--- src/rtl/shift_tx_pkg.sv ---
// shift_tx_pkg: shared FSM state type and parameter defaults for shift_tx_param.
// The PARITY state exists only when SHIFT_TX_PARITY_EN is defined.
package shift_tx_pkg;
  localparam int WIDTH_DEF = 32;
  localparam int DIV_DEF = 4;
  localparam bit MSB_FIRST_DEF = 1'b0;
`ifdef SHIFT_TX_PARITY_EN
  typedef enum logic [1:0] {IDLE, SHIFT, PARITY} state_t;
`else
  typedef enum logic [1:0] {IDLE, SHIFT} state_t;
`endif
endpackage

--- src/rtl/shift_tx_baud_div.sv ---
// shift_tx_baud_div: DIV-cycle bit-rate tick; clear restarts the count so the
// first tick lands DIV-1 cycles after the clearing edge.
module shift_tx_baud_div #(
  parameter int DIV = 4
) (
  input  logic CLK,
  input  logic RESET_N,
  input  logic clear,
  output logic tick
);
  localparam int CW = DIV > 1 ? $clog2(DIV) : 1;
  logic [CW-1:0] cnt;
  assign tick = cnt == CW'(DIV - 1);
  always_ff @(posedge CLK or negedge RESET_N)
    if (!RESET_N) cnt <= '0;
    else cnt <= (clear || tick) ? '0 : cnt + CW'(1);
endmodule

--- src/rtl/shift_tx_param.sv ---
// shift_tx_param: parallel-load serial transmitter with DIV-cycle bit period.
// Define SHIFT_TX_PARITY_EN to append an even-parity bit after the data bits.
module shift_tx_param
  import shift_tx_pkg::*;
#(
  parameter int WIDTH     = WIDTH_DEF,
  parameter int DIV       = DIV_DEF,
  parameter bit MSB_FIRST = MSB_FIRST_DEF
) (
  input  logic             CLK,
  input  logic             RESET_N,
  input  logic [WIDTH-1:0] DIN,
  input  logic             PARALLEL_LOAD,
  input  logic             START_TX,
  output logic             SOUT,
  output logic             TX_BUSY,
  output logic             TX_DONE,
  output logic             LOAD_ERR
);
  localparam int BW = $clog2(WIDTH + 1);
  state_t state;
  logic [WIDTH-1:0] hold, sr;
  logic [BW-1:0] bcnt;
  logic tick, last;
  // Divider is held cleared while idle so the start edge restarts bit timing
  shift_tx_baud_div #(.DIV(DIV)) u_div (
    .CLK(CLK),
    .RESET_N(RESET_N),
    .clear(state == IDLE),
    .tick(tick)
  );
  assign last = bcnt == BW'(WIDTH - 1);
  assign TX_BUSY = state != IDLE;
  always_ff @(posedge CLK or negedge RESET_N)
    if (!RESET_N) begin
      state <= IDLE;
      hold <= '0;
      sr <= '0;
      bcnt <= '0;
      SOUT <= 1'b0;
      TX_DONE <= 1'b0;
      LOAD_ERR <= 1'b0;
    end else begin
      TX_DONE <= 1'b0;
      LOAD_ERR <= PARALLEL_LOAD && state != IDLE;
      case (state)
        IDLE:
          if (PARALLEL_LOAD && !START_TX) hold <= DIN;
          else if (START_TX && !PARALLEL_LOAD) begin
            state <= SHIFT;
            sr <= hold;
            bcnt <= '0;
            SOUT <= MSB_FIRST ? hold[WIDTH-1] : hold[0];
          end
        SHIFT:
          if (tick) begin
            if (last) begin
`ifdef SHIFT_TX_PARITY_EN
              state <= PARITY;
              SOUT <= ^hold;
`else
              state <= IDLE;
              SOUT <= 1'b0;
              TX_DONE <= 1'b1;
`endif
            end else begin
              bcnt <= bcnt + BW'(1);
              sr <= MSB_FIRST ? sr << 1 : sr >> 1;
              SOUT <= MSB_FIRST ? sr[WIDTH-2] : sr[1];
            end
          end
`ifdef SHIFT_TX_PARITY_EN
        PARITY:
          if (tick) begin
            state <= IDLE;
            SOUT <= 1'b0;
            TX_DONE <= 1'b1;
          end
`endif
        default: state <= IDLE;
      endcase
    end
endmodule

--- config.mk ---
export PLATFORM = asap7
export DESIGN_NAME = shift_tx_param
export DESIGN_NICKNAME = d
export VERILOG_FILES = /design/src/rtl/shift_tx_pkg.sv /design/src/rtl/shift_tx_baud_div.sv /design/src/rtl/shift_tx_param.sv
export SDC_FILE = /design/constraint.sdc
export NUM_CORES = 1
export LEC_CHECK = 0
export ABC_AREA = 0
export BUFFER_PORTS_ARGS = -buffer_cell BUFx2_ASAP7_75t_R
export CORE_ASPECT_RATIO = 0.7
export CORE_MARGIN = 3
export CORE_UTILIZATION = 59
export CORNER = BC
export CTS_CLUSTER_DIAMETER = 25
export DETAILED_ROUTE_END_ITERATION = 6
export PLACE_DENSITY = 0.83
export RECOVER_POWER = 25
export SETUP_SLACK_MARGIN = 40.0
export SYNTH_ARGS = -nofsm -noshare
export SYNTH_HDL_FRONTEND = slang
export SYNTH_SLANG_ARGS = --single-unit
--- constraint.sdc ---
# times in ps, capacitances in fF
create_clock -name CLK -period 221 [get_ports CLK]
set_input_delay 11.05 -clock CLK [delete_from_list [all_inputs] [get_ports CLK]]
set_output_delay 11.05 -clock CLK [all_outputs]
set_load 1 [all_outputs]
-- Word level (Yosys, flattened, before mapping)
Cells that the tools add are included.
- flip-flop bits (word level): 77
- bits in latches: 0
- bits in writable memories: 0
- ROM bits: 0
- input port bits: 36
- output and inout bits: 4
- word-level logic and storage cells: 55
- memories: 0
- $add $sub $neg: 2
- $mul: 0
- div/mod/pow operators: 0
- $lt $le $gt $ge: 0
- equal/unequal tests: 8
- shift operators: 0
- multiplexer cells: 24
- bitwise gates (word level): 0
- reduce and logical (&&, ||, !) cells: 13
- operators with widths (operator ; count):
    $mux 32 ; 4
    $pmux 32 s2 ; 1
    $mux 6 ; 4
    $pmux 6 s2 ; 1
    $mux 2 ; 5
    $ne 2x2->1 const B ; 4
    $reduce_and 4->1 ; 2
    $mux 1 ; 7
    $add 6x1->6 const B ; 1
    $eq 6x5->1 const B ; 1
    $reduce_and 5->1 ; 1
    $pmux 2 s2 ; 1
    $reduce_bool 2->1 ; 2
    $logic_and 1x1->1 ; 3
    $add 2x1->2 const B ; 1
    $eq 2x1->1 const B ; 1
    $eq 2x2->1 const B ; 1
    $logic_not 1->1 ; 2
    $logic_not 2->1 ; 1
    $ne 2x1->1 const B ; 1
    $pmux 1 s2 ; 1
    $reduce_and 2->1 ; 1
    $logic_or 1x1->1 ; 1

-- Longest topological paths before layout
Gate-level depths: netlist (run 1).
- word-level depth: 5
- gate-level depth with buffers: 6
- depth with buffers taken out: 4

-- Modules after synthesis
A second synthesis (run 1) with hierarchy kept.
- cell total of the unflattened synthesis: 339
- area, all modules: 52.459 um^2
- by module, submodules not included (module ; times used ; cells each ; area each (um^2) ; seq. area each (um^2)):
    shift_tx_param ; 1 ; 331 ; 51.117 ; 27.673
    shift_tx_baud_div ; 1 ; 8 ; 1.341 ; 0.758

-- Worst setup path after synthesis (run 1)
Ideal clock, no wire load.
- path type: reg2reg
- start: register bcnt[0]
- end: register bcnt[3]
- library setup time: 14.8 ps
- arrival time: 173.9 ps
- required time: 206.2 ps
- setup slack: 32.2 ps
- stages on the path, launching flop included: 5
- path buffers: 0
- period minus slack after synthesis: 188.8 ps
- path through: DFFASRHQNx1 OR3x2 OR5x2 NAND2x2 AO221x2
- longest elaborated chain between the ends: 4
- elaborated cells on any way between the ends: 7
- classes of those cells: add/sub: 1; eq/ne: 2; mux: 3; reduce/logical: 1
- ends and longest elaborated chain (item ; RTL line ; RTL):
    from (decl) ; shift_tx_param.sv:23 ; logic [BW-1:0] bcnt;
    from (signal assigned) ; shift_tx_param.sv:67 ; bcnt <= bcnt + BW'(1);
    $add 6x1->6 ; shift_tx_param.sv:67 ;
    $mux 6 ; shift_tx_param.sv:57 ; if (last) begin
    $mux 6 ; shift_tx_param.sv:56 ; if (tick) begin
    $pmux 6 s2 ; shift_tx_param.sv:46 ; case (state)
Parallel ways exist; a longest one is shown, timed or not. The select of a mux whose other input is x is not followed.
A chain may end at the register's enable or synchronous reset.

-- Final worst setup path (run 1)
- start: register state[0]
- end: register bcnt[3]
- longest elaborated chain between the ends: 3
- elaborated cells on any way between the ends: 9
- classes of those cells: eq/ne: 5; mux: 1; reduce/logical: 3
- ends and longest elaborated chain (item ; RTL line ; RTL):
    from (decl) ; shift_tx_param.sv:21 ; state_t state;
    from (signal assigned) ; shift_tx_param.sv:36 ; state <= IDLE;
    from (signal assigned) ; shift_tx_param.sv:50 ; state <= SHIFT;
    from (signal assigned) ; shift_tx_param.sv:62 ; state <= IDLE;
    $eq 2x1->1 or $logic_not 2->1 (tied branches) ; shift_tx_param.sv:46 ;
    $ne 2x2->1 (no line) (tied with other cells) ; n/a ;
    $reduce_and 5->1 (no line) ; n/a ;
Parallel ways exist; a longest one is shown, timed or not.

==> out/results.md, run 1 <==
| Stage | Parameter | Reported |
|---|---|---|
| finish | Post-route insts no fill | 633 |
| yosys | Mapped Cells | 339 |
| die | I/O pin count | 40 |
| power | Total chip power | 2.586 mW |
| yosys | Cell Area, Synth | 52.90 um2 |
| routing | Total number of vias | 4,259 |
| global route | M3 demand-to-capacity share in global routing | 0.1140 |
| sta | Highest attainable clock frequency | 5.128 GHz |
| die | Number of core rows | 28 |
| sta | Setup total negative slack | 0 ps |
| sta | Tmin final | 195.0 ps |
| global route | Most heavily used metal layer in global routing | M2 |
| clocking | Clock sink count | 75 |
| place | Placement Cell Area | 59.66 um2 |
| place | Final weighted congestion of routability-driven global placement | 0.5506 |
| sta | Max-slew violations | 0 |
| yosys | FF+latch count, synth | 75 |
| clocking | Clock input transition at the sequential cells of the worst setup and hold paths | 17 ps |
| place | Instance count after placement with tap cells included | 497 |
| yosys | Number of distinct standard cells referenced by the synthesized netlist | 32 |
| routing | Post-detailed-routing wire length | 1253 um |
| die | Die Span X | 17.32 um |
| critical path | Critical path launch point type | flop |
| power | LEAKAGE | 37.51 nW |
| clocking | Number of buffers between clock root and the deepest sink | 2 |
| global route | Global Route M2 Usage | 0.1301 |
| critical path | Setup slack of the worst register-to-register path | 26 ps |
| power | Peak supply drop | 16,450 uV |
| routing | Number of iterations in the first detailed-routing pass | 4 |
| clocking | Clock buffer count from CTS | 9 |
| sta | Crit share post-route | 0.8824 |
| yosys | Syn Area/Cell | 0.1560 um2 |
| sta | Headroom to the max-slew limit | 0.1476 |
| place | Count of input and output buffers | 39 |
| outcome | Status | complete, no violations |
| critical path | Type of the worst setup path | reg2reg |
| sta | Final setup vio count | 0 |
| routing | Violation count after the first detailed-routing iteration | 103 |
| critical path | Worst-path fanout max | 7 |
| finish | Fraction of layout cells with a size suffix above 1 | 0.4229 |
| clocking | Clock insertion delay at the later pin of the skew report | 47 ps |
| routing | DRC violation count after routing | 0 |
| global route | Vias in the first global route | 3,789 |
| critical path | Type of destination of the critical path | flop |
| routing | Mean number of vias per cell | 6.728 |
| routing | Routed WL per cell | 1.979 um |
| critical path | Required time of the worst setup path | 254 ps |
| critical path | Endpoint arrival time on the critical path | 228 ps |
| job | Max-cap violations | 0 |
| clocking | Deepest level of the CTS H-tree | 3 |
| routing | Post-detailed-route count of antenna-violating nets | 0 |
| finish | Diodes inserted | 0 |
| yosys | YS warnings | 1 |
| global route | All-layer global routing usage | 0.05976 |
| global route | Global-route wire length before repair | 1899 um |
| finish | # nets final | 610 |
| sta | Number of endpoints with negative hold slack in the final report | 0 |
| die | Overall die area | 241.1 um2 |
| die | Effective utilization at floorplan | 0.6200 |
| die | Area of the placeable core | 85.32 um2 |
| sta | Unrepaired setup endpoints after global routing | true |
| global route | Maximum number of pins on one net before global-route repair | 76 |
| min path | Worst hold path type | in2reg |
| finish | Most frequent standard cell in the layout excluding fill and tap cells | BUFx2 |
| sta | Transition time at the pin with the least slew margin | 272.8 ps |
| die | Die Height | 13.92 um |
| sta | Largest clock skew in the final design | 2.967 ps |
| global route | GRT overflow | 0 |
| global route | M4 demand-to-capacity share in global routing | 0.02853 |
| yosys | Register area share after synthesis | 0.5375 |
| finish | Fin area | 71.86 um2 |
| place | Hpwl dp | 685.7 um |
| power | Total power per unit cell area | 35,980 nW/um2 |
| clocking | Clock tree root driver cell | BUFx4 |
| finish | Post-synthesis to final-layout area growth | 35.86% |
| clocking | CTS tree | built |
| sta | Worst hold slack | 1.458 ps |
| finish | Highest-count cells in the layout ignoring fill and taps | 138 x BUFx2, 75 x DFFASRHQNx1, 75 x TIEHIx1, 64 x AO21x1, 36 x AND2x2 |
power by group:
part	switching [mW]	total, mW	internal [mW]	leakage [nW]
registers	0.185	1.02	0.836	8.94
logic	0.518	1.17	0.649	26.9
clock network	0.170	0.398	0.228	1.67
total	0.873	2.59	1.71	37.5
stage by stage:
| stage | setup slack, ps | util |
|---|---|---|
| 3_5_place_dp | 15.67 | 0.6992 |
| 6_report | 25.98 | 0.8423 |
| 2_1_floorplan | 35.16 | - |
| 3_3_place_gp | 20.91 | 0.6992 |
| 5_1_grt | 25.43 | 0.8423 |
| 4_1_cts | 30.58 | 0.8235 |
kinds of logic after synthesis:
family | share of synthesized area
compound gates | 0.2062
simple gates | 0.1949
xor+xnor | 0.003032
flops | 0.5375
buf+inv | 0.05761
other cells | 0.0008269
path summary, 6_finish.rpt:
kind                       cells after the start  endpoint      from
max                                            4   bcnt[3]  state[0]
min                                            4  hold[29]   DIN[29]
max reg2reg                                    4   bcnt[3]  state[0]
min reg2reg                                    1    sr[29]    sr[29]
max in group asynchronous                      4     sr[8]   RESET_N
min in group asynchronous                      4   hold[0]   RESET_N
metal layers:
layer	wire length, um	share of wire	vias to the layer above
M7	0	0	-
M6	0	0	0
M5	44	0.035	0
M4	177	0.14	39
M3	620	0.49	381
M2	410	0.33	2303
M1	-	-	1536
repair_timing:
action | 4_1_cts | 5_1_grt
setup endpoints to repair | 68 | 51
hold buffers | 90 | 7
resized for setup | 16 | 13
pin swaps | 4 | 4
cloned | 5 | 2
setup buffers | 11 | 7
endpoints found under the hold margin | 109 | 7
synthesized netlist by cell type:
cell type	count	area (um2)
OA21x2	5	0.5103
OAI21x1	1	0.1166
TIEHIx1	1	0.04374
XOR2x2	1	0.1604
AO221x2	1	0.1604
BUFx8	2	0.3499
OR3x1	3	0.2624
OR5x2	1	0.1312
BUFx6f	5	0.7290
OR2x2	1	0.08748
NAND2x2	1	0.1458
BUFx2	12	0.8748
OR3x2	1	0.1021
AO21x1	64	5.599
NAND2x1	2	0.1750
NAND3x1	1	0.1604
AO221x1	1	0.1458
AND2x2	36	3.149
DFFASRHQNx1	75	28.43
AND3x1	32	2.799
NOR2x1	31	2.712
BUFx3	4	0.3499
NOR3x1	1	0.1604
OR4x1	1	0.1021
AOI22x1	1	0.1458
INVx1	17	0.7436
AO31x2	1	0.2333
OA211x2	1	0.1166
AND3x2	2	0.2041
AO22x1	2	0.2624
OR4x2	1	0.1166
AOI21x1	31	3.616
flip-flops by register name, summed over array words and instances, names as in the netlist:
name       flops
SOUT           1
sr            31
TX_DONE        1
state          1
hold          32
u_div.cnt      2
LOAD_ERR       1
bcnt           6
layout make-up:
type	count	area, um2
sequential	75	28.43
fill	351	13.46
tap	56	1.633
tie	75	3.281
inverter	17	0.7727
multi-input combinational	224	21.80
timing repair buffer	172	13.98
clock buffer	14	1.968
critical path, cell delays in order, from the launching register on:
cell and delay [ps]:
DFFASRHQNx1 56, BUFx3 22, OR5x2 49, NAND2x2 25
AO221x2 27
Power figures use the tool's default switching activity.
==> run 2: changes to the inputs <==
--- a/config.mk
+++ b/config.mk
@@ -9,13 +9,14 @@
 export BUFFER_PORTS_ARGS = -buffer_cell BUFx2_ASAP7_75t_R
 export CORE_ASPECT_RATIO = 0.7
 export CORE_MARGIN = 3
-export CORE_UTILIZATION = 59
+export CORE_UTILIZATION = 45
 export CORNER = BC
 export CTS_CLUSTER_DIAMETER = 25
 export DETAILED_ROUTE_END_ITERATION = 6
-export PLACE_DENSITY = 0.83
+export PLACE_DENSITY = 0.67
 export RECOVER_POWER = 25
 export SETUP_SLACK_MARGIN = 40.0
+export SLEW_MARGIN = 20
 export SYNTH_ARGS = -nofsm -noshare
 export SYNTH_HDL_FRONTEND = slang
 export SYNTH_SLANG_ARGS = --single-unit
==> out/results.md, run 2 (synthesis results as in run 1) <==
| Stage | Parameter | Reported | Delta |
|---|---|---|---|
| routing | Violation count after the first detailed-routing iteration | 57 | -45% |
| power | Internal power of the cells | 1.715 mW | +0.11% |
| finish | Post-synthesis to final-layout area growth | 37.60% |  |
| clocking | Clock insertion delay at the later pin of the skew report | 47 ps | about the same |
| clocking | Clock buffer count from CTS | 9 | unchanged |
| die | Effective utilization at floorplan | 0.4744 | -0.1456 |
| global route | GRT overflow | 0 | unchanged |
| clocking | Clock input transition at the sequential cells of the worst setup and hold paths | 18 ps | about the same |
| sta | Unrepaired setup endpoints after global routing | true |  |
| clocking | Clock sink count | 75 | unchanged |
| critical path | Type of destination of the critical path | flop |  |
| routing | Mean number of vias per cell | 6.179 | -8.2% |
| finish | Largest regs | hold x32, sr x31, bcnt x6 |  |
| power | Peak supply drop | 6846 uV | -58% |
| outcome | Status | complete, no violations |  |
| routing | Post-detailed-route count of antenna-violating nets | 0 | unchanged |
| critical path | Worst setup path startpoint | bcnt[1] |  |
| routing | Number of iterations in the first detailed-routing pass | 2 | -2 |
| sta | Crit share post-route | 0.8385 | -0.04392 |
| power | Switching power as a share of total power | 0.3363 | -0.001262 |
| routing | DRC violation count after routing | 0 | unchanged |
| die | Number of core rows | 32 | +14% |
| finish | Reg with most FFs | hold |  |
| place | Hpwl dp | 720.7 um | +5.1% |
| power | Portion of total power attributed to the clock network | 0.156 | +0.002 |
| finish | Diodes inserted | 0 | unchanged |
| die | Die Height | 15.07 um | +8.3% |
| critical path | Type of the worst setup path | reg2reg |  |
| power | Total power per unit cell area | 35,490 nW/um2 | -1.3% |
| sta | Transition time at the pin with the least slew margin | 100.6 ps | -172.2 ps |
| finish | Most frequent standard cell in the layout excluding fill and tap cells | BUFx2 |  |
| routing | Routed length on M3 | 523 um | -16% |
| sta | Tmin final | 185.3 ps | -9.706 ps |
| sta | Headroom to the max-slew limit | 0.6856 | +0.5381 |
| place | Final weighted congestion of routability-driven global placement | 0.5515 | +0.16% |
| die | I/O pin count | 40 | unchanged |
| critical path | Critical path launch point type | flop |  |
| clocking | CTS tree | built |  |
| min path | Hold path startpoint | START_TX |  |
| routing | Detail Route M4 WL | 145 um | -18% |
| power | NetSw | 868.7 uW | -0.46% |
| job | Max-cap violations | 0 | unchanged |
| routing | Routed WL per cell | 1.825 um | -7.8% |
| finish | Flip-flop count of the largest register after layout | 32 | unchanged |
| routing | Post-detailed-routing wire length | 1181 um | -5.7% |
| finish | Fillcell total | 561 | +60% |
| global route | Vias in the first global route | 3,759 | -0.79% |
| power | Total chip power | 2.583 mW | about the same |
| die | Die Span X | 18.96 um | +9.5% |
| global route | All-layer global routing usage | 0.05065 | -0.009110 |
| finish | Post-route insts no fill | 647 | +2.2% |
| place | Count of input and output buffers | 39 | unchanged |
| sta | Highest attainable clock frequency | 5.396 GHz | +5.2% |
| sta | Largest clock skew in the final design | 3.177 ps | +0.2103 ps |
| critical path | Crit path buffers/inverters | 2 | +1 |
| sta | Number of endpoints with negative hold slack in the final report | 0 | unchanged |
| critical path | Reg-to-reg critical path startpoint | bcnt[1] |  |
| die | Area of the placeable core | 111.5 um2 | +31% |
| min path | Worst hold path type | in2reg |  |
| finish | Footprint of the multi-input gates | 21.77 um2 | -0.13% |
| routing | Total number of vias | 3,998 | -6.1% |
| global route | Global-route wire length before repair | 1884 um | -0.79% |
| critical path | Slowest cell on the critical path | DFFASRHQNx1 |  |
| finish | Seq. cell area | 28.43 um2 | unchanged |
| critical path | Critical path, cell by cell | OR3x2, OR5x2, BUFx6f, NAND2x2, BUFx4f, AOI21x1 |  |
| global route | Maximum number of pins on one net before global-route repair | 31 | -59% |
| critical path | Endpoint arrival time on the critical path | 227 ps | -2 ps |
| critical path | Worst-path fanout max | 9 | +2 |
| sta | Final setup vio count | 0 | unchanged |
| die | Overall die area | 285.7 um2 | +19% |
| finish | # nets final | 614 | +0.66% |
| routing | M2 wire length | 457 um | +11% |
| clocking | Deepest level of the CTS H-tree | 3 | unchanged |
| power | Fraction of power consumed by sequential logic | 0.390 | -0.005 |
| clocking | Clock tree root driver cell | BUFx4 |  |
| place | Instance count after placement with tap cells included | 507 | +2.0% |
| power | LEAKAGE | 38.37 nW | +2.3% |
| finish | Highest-count cells in the layout ignoring fill and taps | 145 x BUFx2, 75 x DFFASRHQNx1, 75 x TIEHIx1, 64 x AO21x1, 36 x AND2x2 |  |
| clocking | Number of buffers between clock root and the deepest sink | 2 | unchanged |
| critical path | Kind of cell adding the most delay to the critical path | simple AND/OR/NAND/NOR gates |  |
| power | Share of total power in combinational logic | 0.454 | +0.003 |
| critical path | Required time of the worst setup path | 262 ps | +8 ps |
| sta | Max-slew violations | 0 | unchanged |
| critical path | Biggest cell delay along the critical path | 45 ps | -11 ps |
| finish | Fraction of layout cells with a size suffix above 1 | 0.4254 | +0.002509 |
| sta | Setup total negative slack | 0 ps | unchanged |
-- run 2: changes by cell type in the layout (fill, tap and decap cells not counted), sizes merged --
cell,before,now
BUF,186,190
INV,17,19
-- run 2: area by class of cell --
class	instances	area share
Clock inverter	2	0.002204
Timing Repair Buffer	176	0.2005
Inverter	17	0.01062
Sequential cell	75	0.3906
Clock buffer	14	0.02624
Tap cell	64	0.02564
Tie cell	75	0.04507
Multi-Input combinational cell	224	0.2991
-- run 2: per-stage QoR --
step	hold WS [ps]	util	cell area [um2]	setup slack (ps)
floorplan	-5.854	-	56.13	35.16
global placement	25.82	0.5387	60.07	17.05
detailed placement	25.99	0.5387	60.07	13.59
CTS	0.003046	0.6478	72.23	38.45
global route	6.447	0.6527	72.78	31.49
finish	8.057	0.6527	72.78	35.69
-- run 2: worst paths after layout --
path	to	slack, ps	cells after the start
worst max-delay path	sr[14]	36	6
worst min-delay path	sr[31]	8	4
worst max register to register	sr[14]	36	6
worst min register to register	sr[5]	39	1
max in group asynchronous	u_div.cnt[0]	178	4
min in group asynchronous	sr[12]	13	4
-- run 2: power by group through the flow --
stage          combinational [mW]  sequential (mW)  clock, mW
2_1_floorplan               0.887             1.00          0
3_3_place_gp                0.953             1.03          0
3_5_place_dp                0.965             1.03          0
4_1_cts                      1.14             1.01      0.408
5_1_grt                      1.23             1.02      0.421
6_report                     1.17             1.01      0.403
-- run 2: repair_timing --
item | CTS | global route
gates cloned | 7 | 0
pin swaps | 4 | 2
hold endpoints to repair | 64 | 1
setup buffers | 13 | 3
hold buffers | 100 | 1
endpoints found under the setup margin | 52 | 57
resized for setup | 22 | 6
-- run 2: metal layers --
| metal | GRT usage | part of all wire | up-vias |
|---|---|---|---|
| M1 | - | - | 1546 |
| M2 | 0.1152 | 0.39 | 2182 |
| M3 | 0.09072 | 0.44 | 238 |
| M4 | 0.02309 | 0.12 | 32 |
| M5 | 0.01932 | 0.046 | 0 |
| M6 | 0 | 0 | 0 |
| M7 | 0 | 0 | - |
-- run 2: worst register-to-register path: stages (launching register included) --
cell	delay, ps
DFFASRHQNx1	45
OR3x2	28
OR5x2	35
BUFx6f	18
NAND2x2	19
BUFx4f	26
AOI21x1	9
==> run 3: changes to the inputs <==
==> constraint.sdc (replaced) <==
# times in ps, capacitances in fF
create_clock -name CLK -period 180 [get_ports CLK]
set_input_delay 9 -clock CLK [delete_from_list [all_inputs] [get_ports CLK]]
set_output_delay 9 -clock CLK [all_outputs]
set_load 1 [all_outputs]
==> out/results.md, run 3 (synthesis results as in run 1) <==
| Stage | Parameter | Reported | Delta |
|---|---|---|---|
| critical path | Biggest cell delay along the critical path | 44 ps | about the same |
| die | Number of core rows | 32 | unchanged |
| outcome | Status | complete, no violations |  |
| routing | Total number of vias | 4,064 | +1.7% |
| critical path | Endpoint arrival time on the critical path | 220 ps | -6 ps |
| finish | Flip-flop count of the largest register after layout | 32 | unchanged |
| die | Area of the placeable core | 111.5 um2 | unchanged |
| finish | Largest regs | hold x32, sr x31, bcnt x6 |  |
| sta | Tmin final | 178.8 ps | -6.479 ps |
| global route | Vias in the first global route | 3,925 | +4.4% |
| place | Instance count after placement with tap cells included | 519 | +2.4% |
| die | Overall die area | 285.7 um2 | unchanged |
| sta | Max-slew violations | 0 | unchanged |
| clocking | Number of buffers between clock root and the deepest sink | 2 | unchanged |
| clocking | Clock sink count | 75 | unchanged |
| clocking | Clock tree root driver cell | BUFx4 |  |
| critical path | Critical path, cell by cell | OR3x2, OR5x2, NAND2x2, BUFx6f, AOI21x1 |  |
| finish | Fin area | 74.58 um2 | +2.5% |
| routing | Post-detailed-routing wire length | 1242 um | +5.2% |
| finish | Post-route insts no fill | 655 | +1.2% |
| sta | Headroom to the max-slew limit | 0.4768 | -0.2089 |
| place | Placement Cell Area | 61.66 um2 | +2.6% |
| routing | M2 wire length | 474 um | +3.7% |
| place | Count of input and output buffers | 39 | unchanged |
| clocking | Clock buffer count from CTS | 9 | unchanged |
| finish | Most frequent standard cell in the layout excluding fill and tap cells | BUFx2 |  |
| place | Final weighted congestion of routability-driven global placement | 0.5494 | -0.38% |
| sta | Number of endpoints with negative hold slack in the final report | 0 | unchanged |
| place | Hpwl dp | 762.9 um | +5.9% |
| finish | Diodes inserted | 0 | unchanged |
| global route | Maximum number of pins on one net before global-route repair | 48 | +55% |
| finish | Final core area utilization | 0.6688 | +0.01608 |
| critical path | Required time of the worst setup path | 222 ps | -41 ps |
| finish | Reg with most FFs | hold |  |
| finish | # nets final | 624 | +1.6% |
| clocking | CTS tree | built |  |
| routing | DRC violation count after routing | 0 | unchanged |
| place | Worst-case setup slack after placement | 4.212 ps | -9.380 ps |
| power | LEAKAGE | 40.04 nW | +4.4% |
| finish | Post-synthesis to final-layout area growth | 40.99% |  |
| job | Max-cap violations | 0 | unchanged |
| global route | GRT overflow | 0 | unchanged |
| critical path | Critical path launch point type | flop |  |
| clocking | Clock insertion delay at the later pin of the skew report | 47 ps | about the same |
| power | Peak supply drop | 9435 uV | +38% |
| clocking | Deepest level of the CTS H-tree | 3 | unchanged |
| power | Total chip power | 3.245 mW | +26% |
| die | Effective utilization at floorplan | 0.4744 | unchanged |
| routing | Violation count after the first detailed-routing iteration | 87 | +53% |
| global route | Global-route wire length before repair | 1919 um | +1.9% |
| routing | Mean number of vias per cell | 6.205 | +0.41% |
| routing | Routed length on M3 | 590 um | +13% |
| critical path | Slowest cell on the critical path | DFFASRHQNx1 |  |
| clocking | Clock input transition at the sequential cells of the worst setup and hold paths | 16 ps | about the same |
| sta | Transition time at the pin with the least slew margin | 167.4 ps | +66.84 ps |
| die | Die Height | 15.07 um | unchanged |
| sta | Worst hold slack | 3.999 ps | -4.057 ps |
| routing | Post-detailed-route count of antenna-violating nets | 0 | unchanged |
| critical path | Type of the worst setup path | reg2reg |  |
| global route | All-layer global routing usage | 0.05164 | +0.0009825 |
| die | Die Span X | 18.96 um | unchanged |
| die | I/O pin count | 40 | unchanged |
| power | Total power per unit cell area | 43,510 nW/um2 | +23% |
| critical path | Crit path buffers/inverters | 1 | -1 |
| routing | Detail Route M4 WL | 117 um | -19% |
| sta | Unrepaired setup endpoints after global routing | true |  |
| sta | Largest clock skew in the final design | 3.261 ps | +0.08378 ps |
| sta | Crit share post-route | 0.9935 | +0.1550 |
| finish | Fillcell total | 568 | +1.2% |
| critical path | Kind of cell adding the most delay to the critical path | simple AND/OR/NAND/NOR gates |  |
| routing | Routed WL per cell | 1.896 um | +3.9% |
| critical path | Worst-path fanout max | 13 | +4 |
| sta | Highest attainable clock frequency | 5.592 GHz | +3.6% |
| finish | Fraction of layout cells with a size suffix above 1 | 0.4365 | +0.01116 |
| critical path | Type of destination of the critical path | flop |  |
| sta | Final worst setup slack | 1.168 ps | -34.52 ps |
| min path | Worst hold path type | in2reg |  |
| sta | Final setup vio count | 0 | unchanged |
| routing | Number of iterations in the first detailed-routing pass | 4 | +2 |
| sta | Setup total negative slack | 0 ps | unchanged |
| finish | Highest-count cells in the layout ignoring fill and taps | 142 x BUFx2, 75 x DFFASRHQNx1, 75 x TIEHIx1, 64 x AO21x1, 35 x AND2x2 |  |
==> run 3: repair_timing <==
item                       CTS  global route
cloned                       5             5
pin swaps                    5             6
setup buffers                6             5
gates resized for setup     17            18
hold buffers               101             0
setup endpoints to repair   75            72
hold endpoints to repair   110             0
==> run 3: tightest hold or removal path, cell delays in order <==
cell    delay (ps)
BUFx2           10
BUFx2           17
BUFx2           15
AND2x2          13
==> run 3: path summary, 6_finish.rpt <==
kind | from | endpoint | slack [ps] | cells after the start
worst max-delay path | bcnt[0] | sr[8] | 1 | 5
worst max register to register | bcnt[0] | sr[8] | 1 | 5
max in group asynchronous | RESET_N | sr[29] | 105 | 5
min in group asynchronous | RESET_N | hold[1] | 5 | 5
worst min register to register | sr[8] | sr[8] | 39 | 1
worst min-delay path | PARALLEL_LOAD | LOAD_ERR | 4 | 4
==> run 3: cell type report <==
type | count | area (um2) | area share
tap | 64 | 1.866 | 0.02502
inverter | 17 | 0.8019 | 0.01075
clock buffer | 14 | 1.968 | 0.02639
tie | 75 | 3.281 | 0.04399
sequential | 75 | 28.43 | 0.3812
multi-input combinational | 225 | 22.12 | 0.2966
timing repair buffer | 185 | 16.11 | 0.2160
==> run 3: layer usage <==
layer	track usage	part of all wire
M2	0.1088	0.38
M3	0.1002	0.48
M4	0.02282	0.094
M5	0.02030	0.048
M6	0	0
M7	0	0
==> run 3: power by group <==
group          total, mW  switching (mW)  internal (mW)
clock network      0.491           0.210          0.281
registers           1.23           0.209           1.02
logic               1.52           0.653          0.868
total               3.25            1.07           2.17
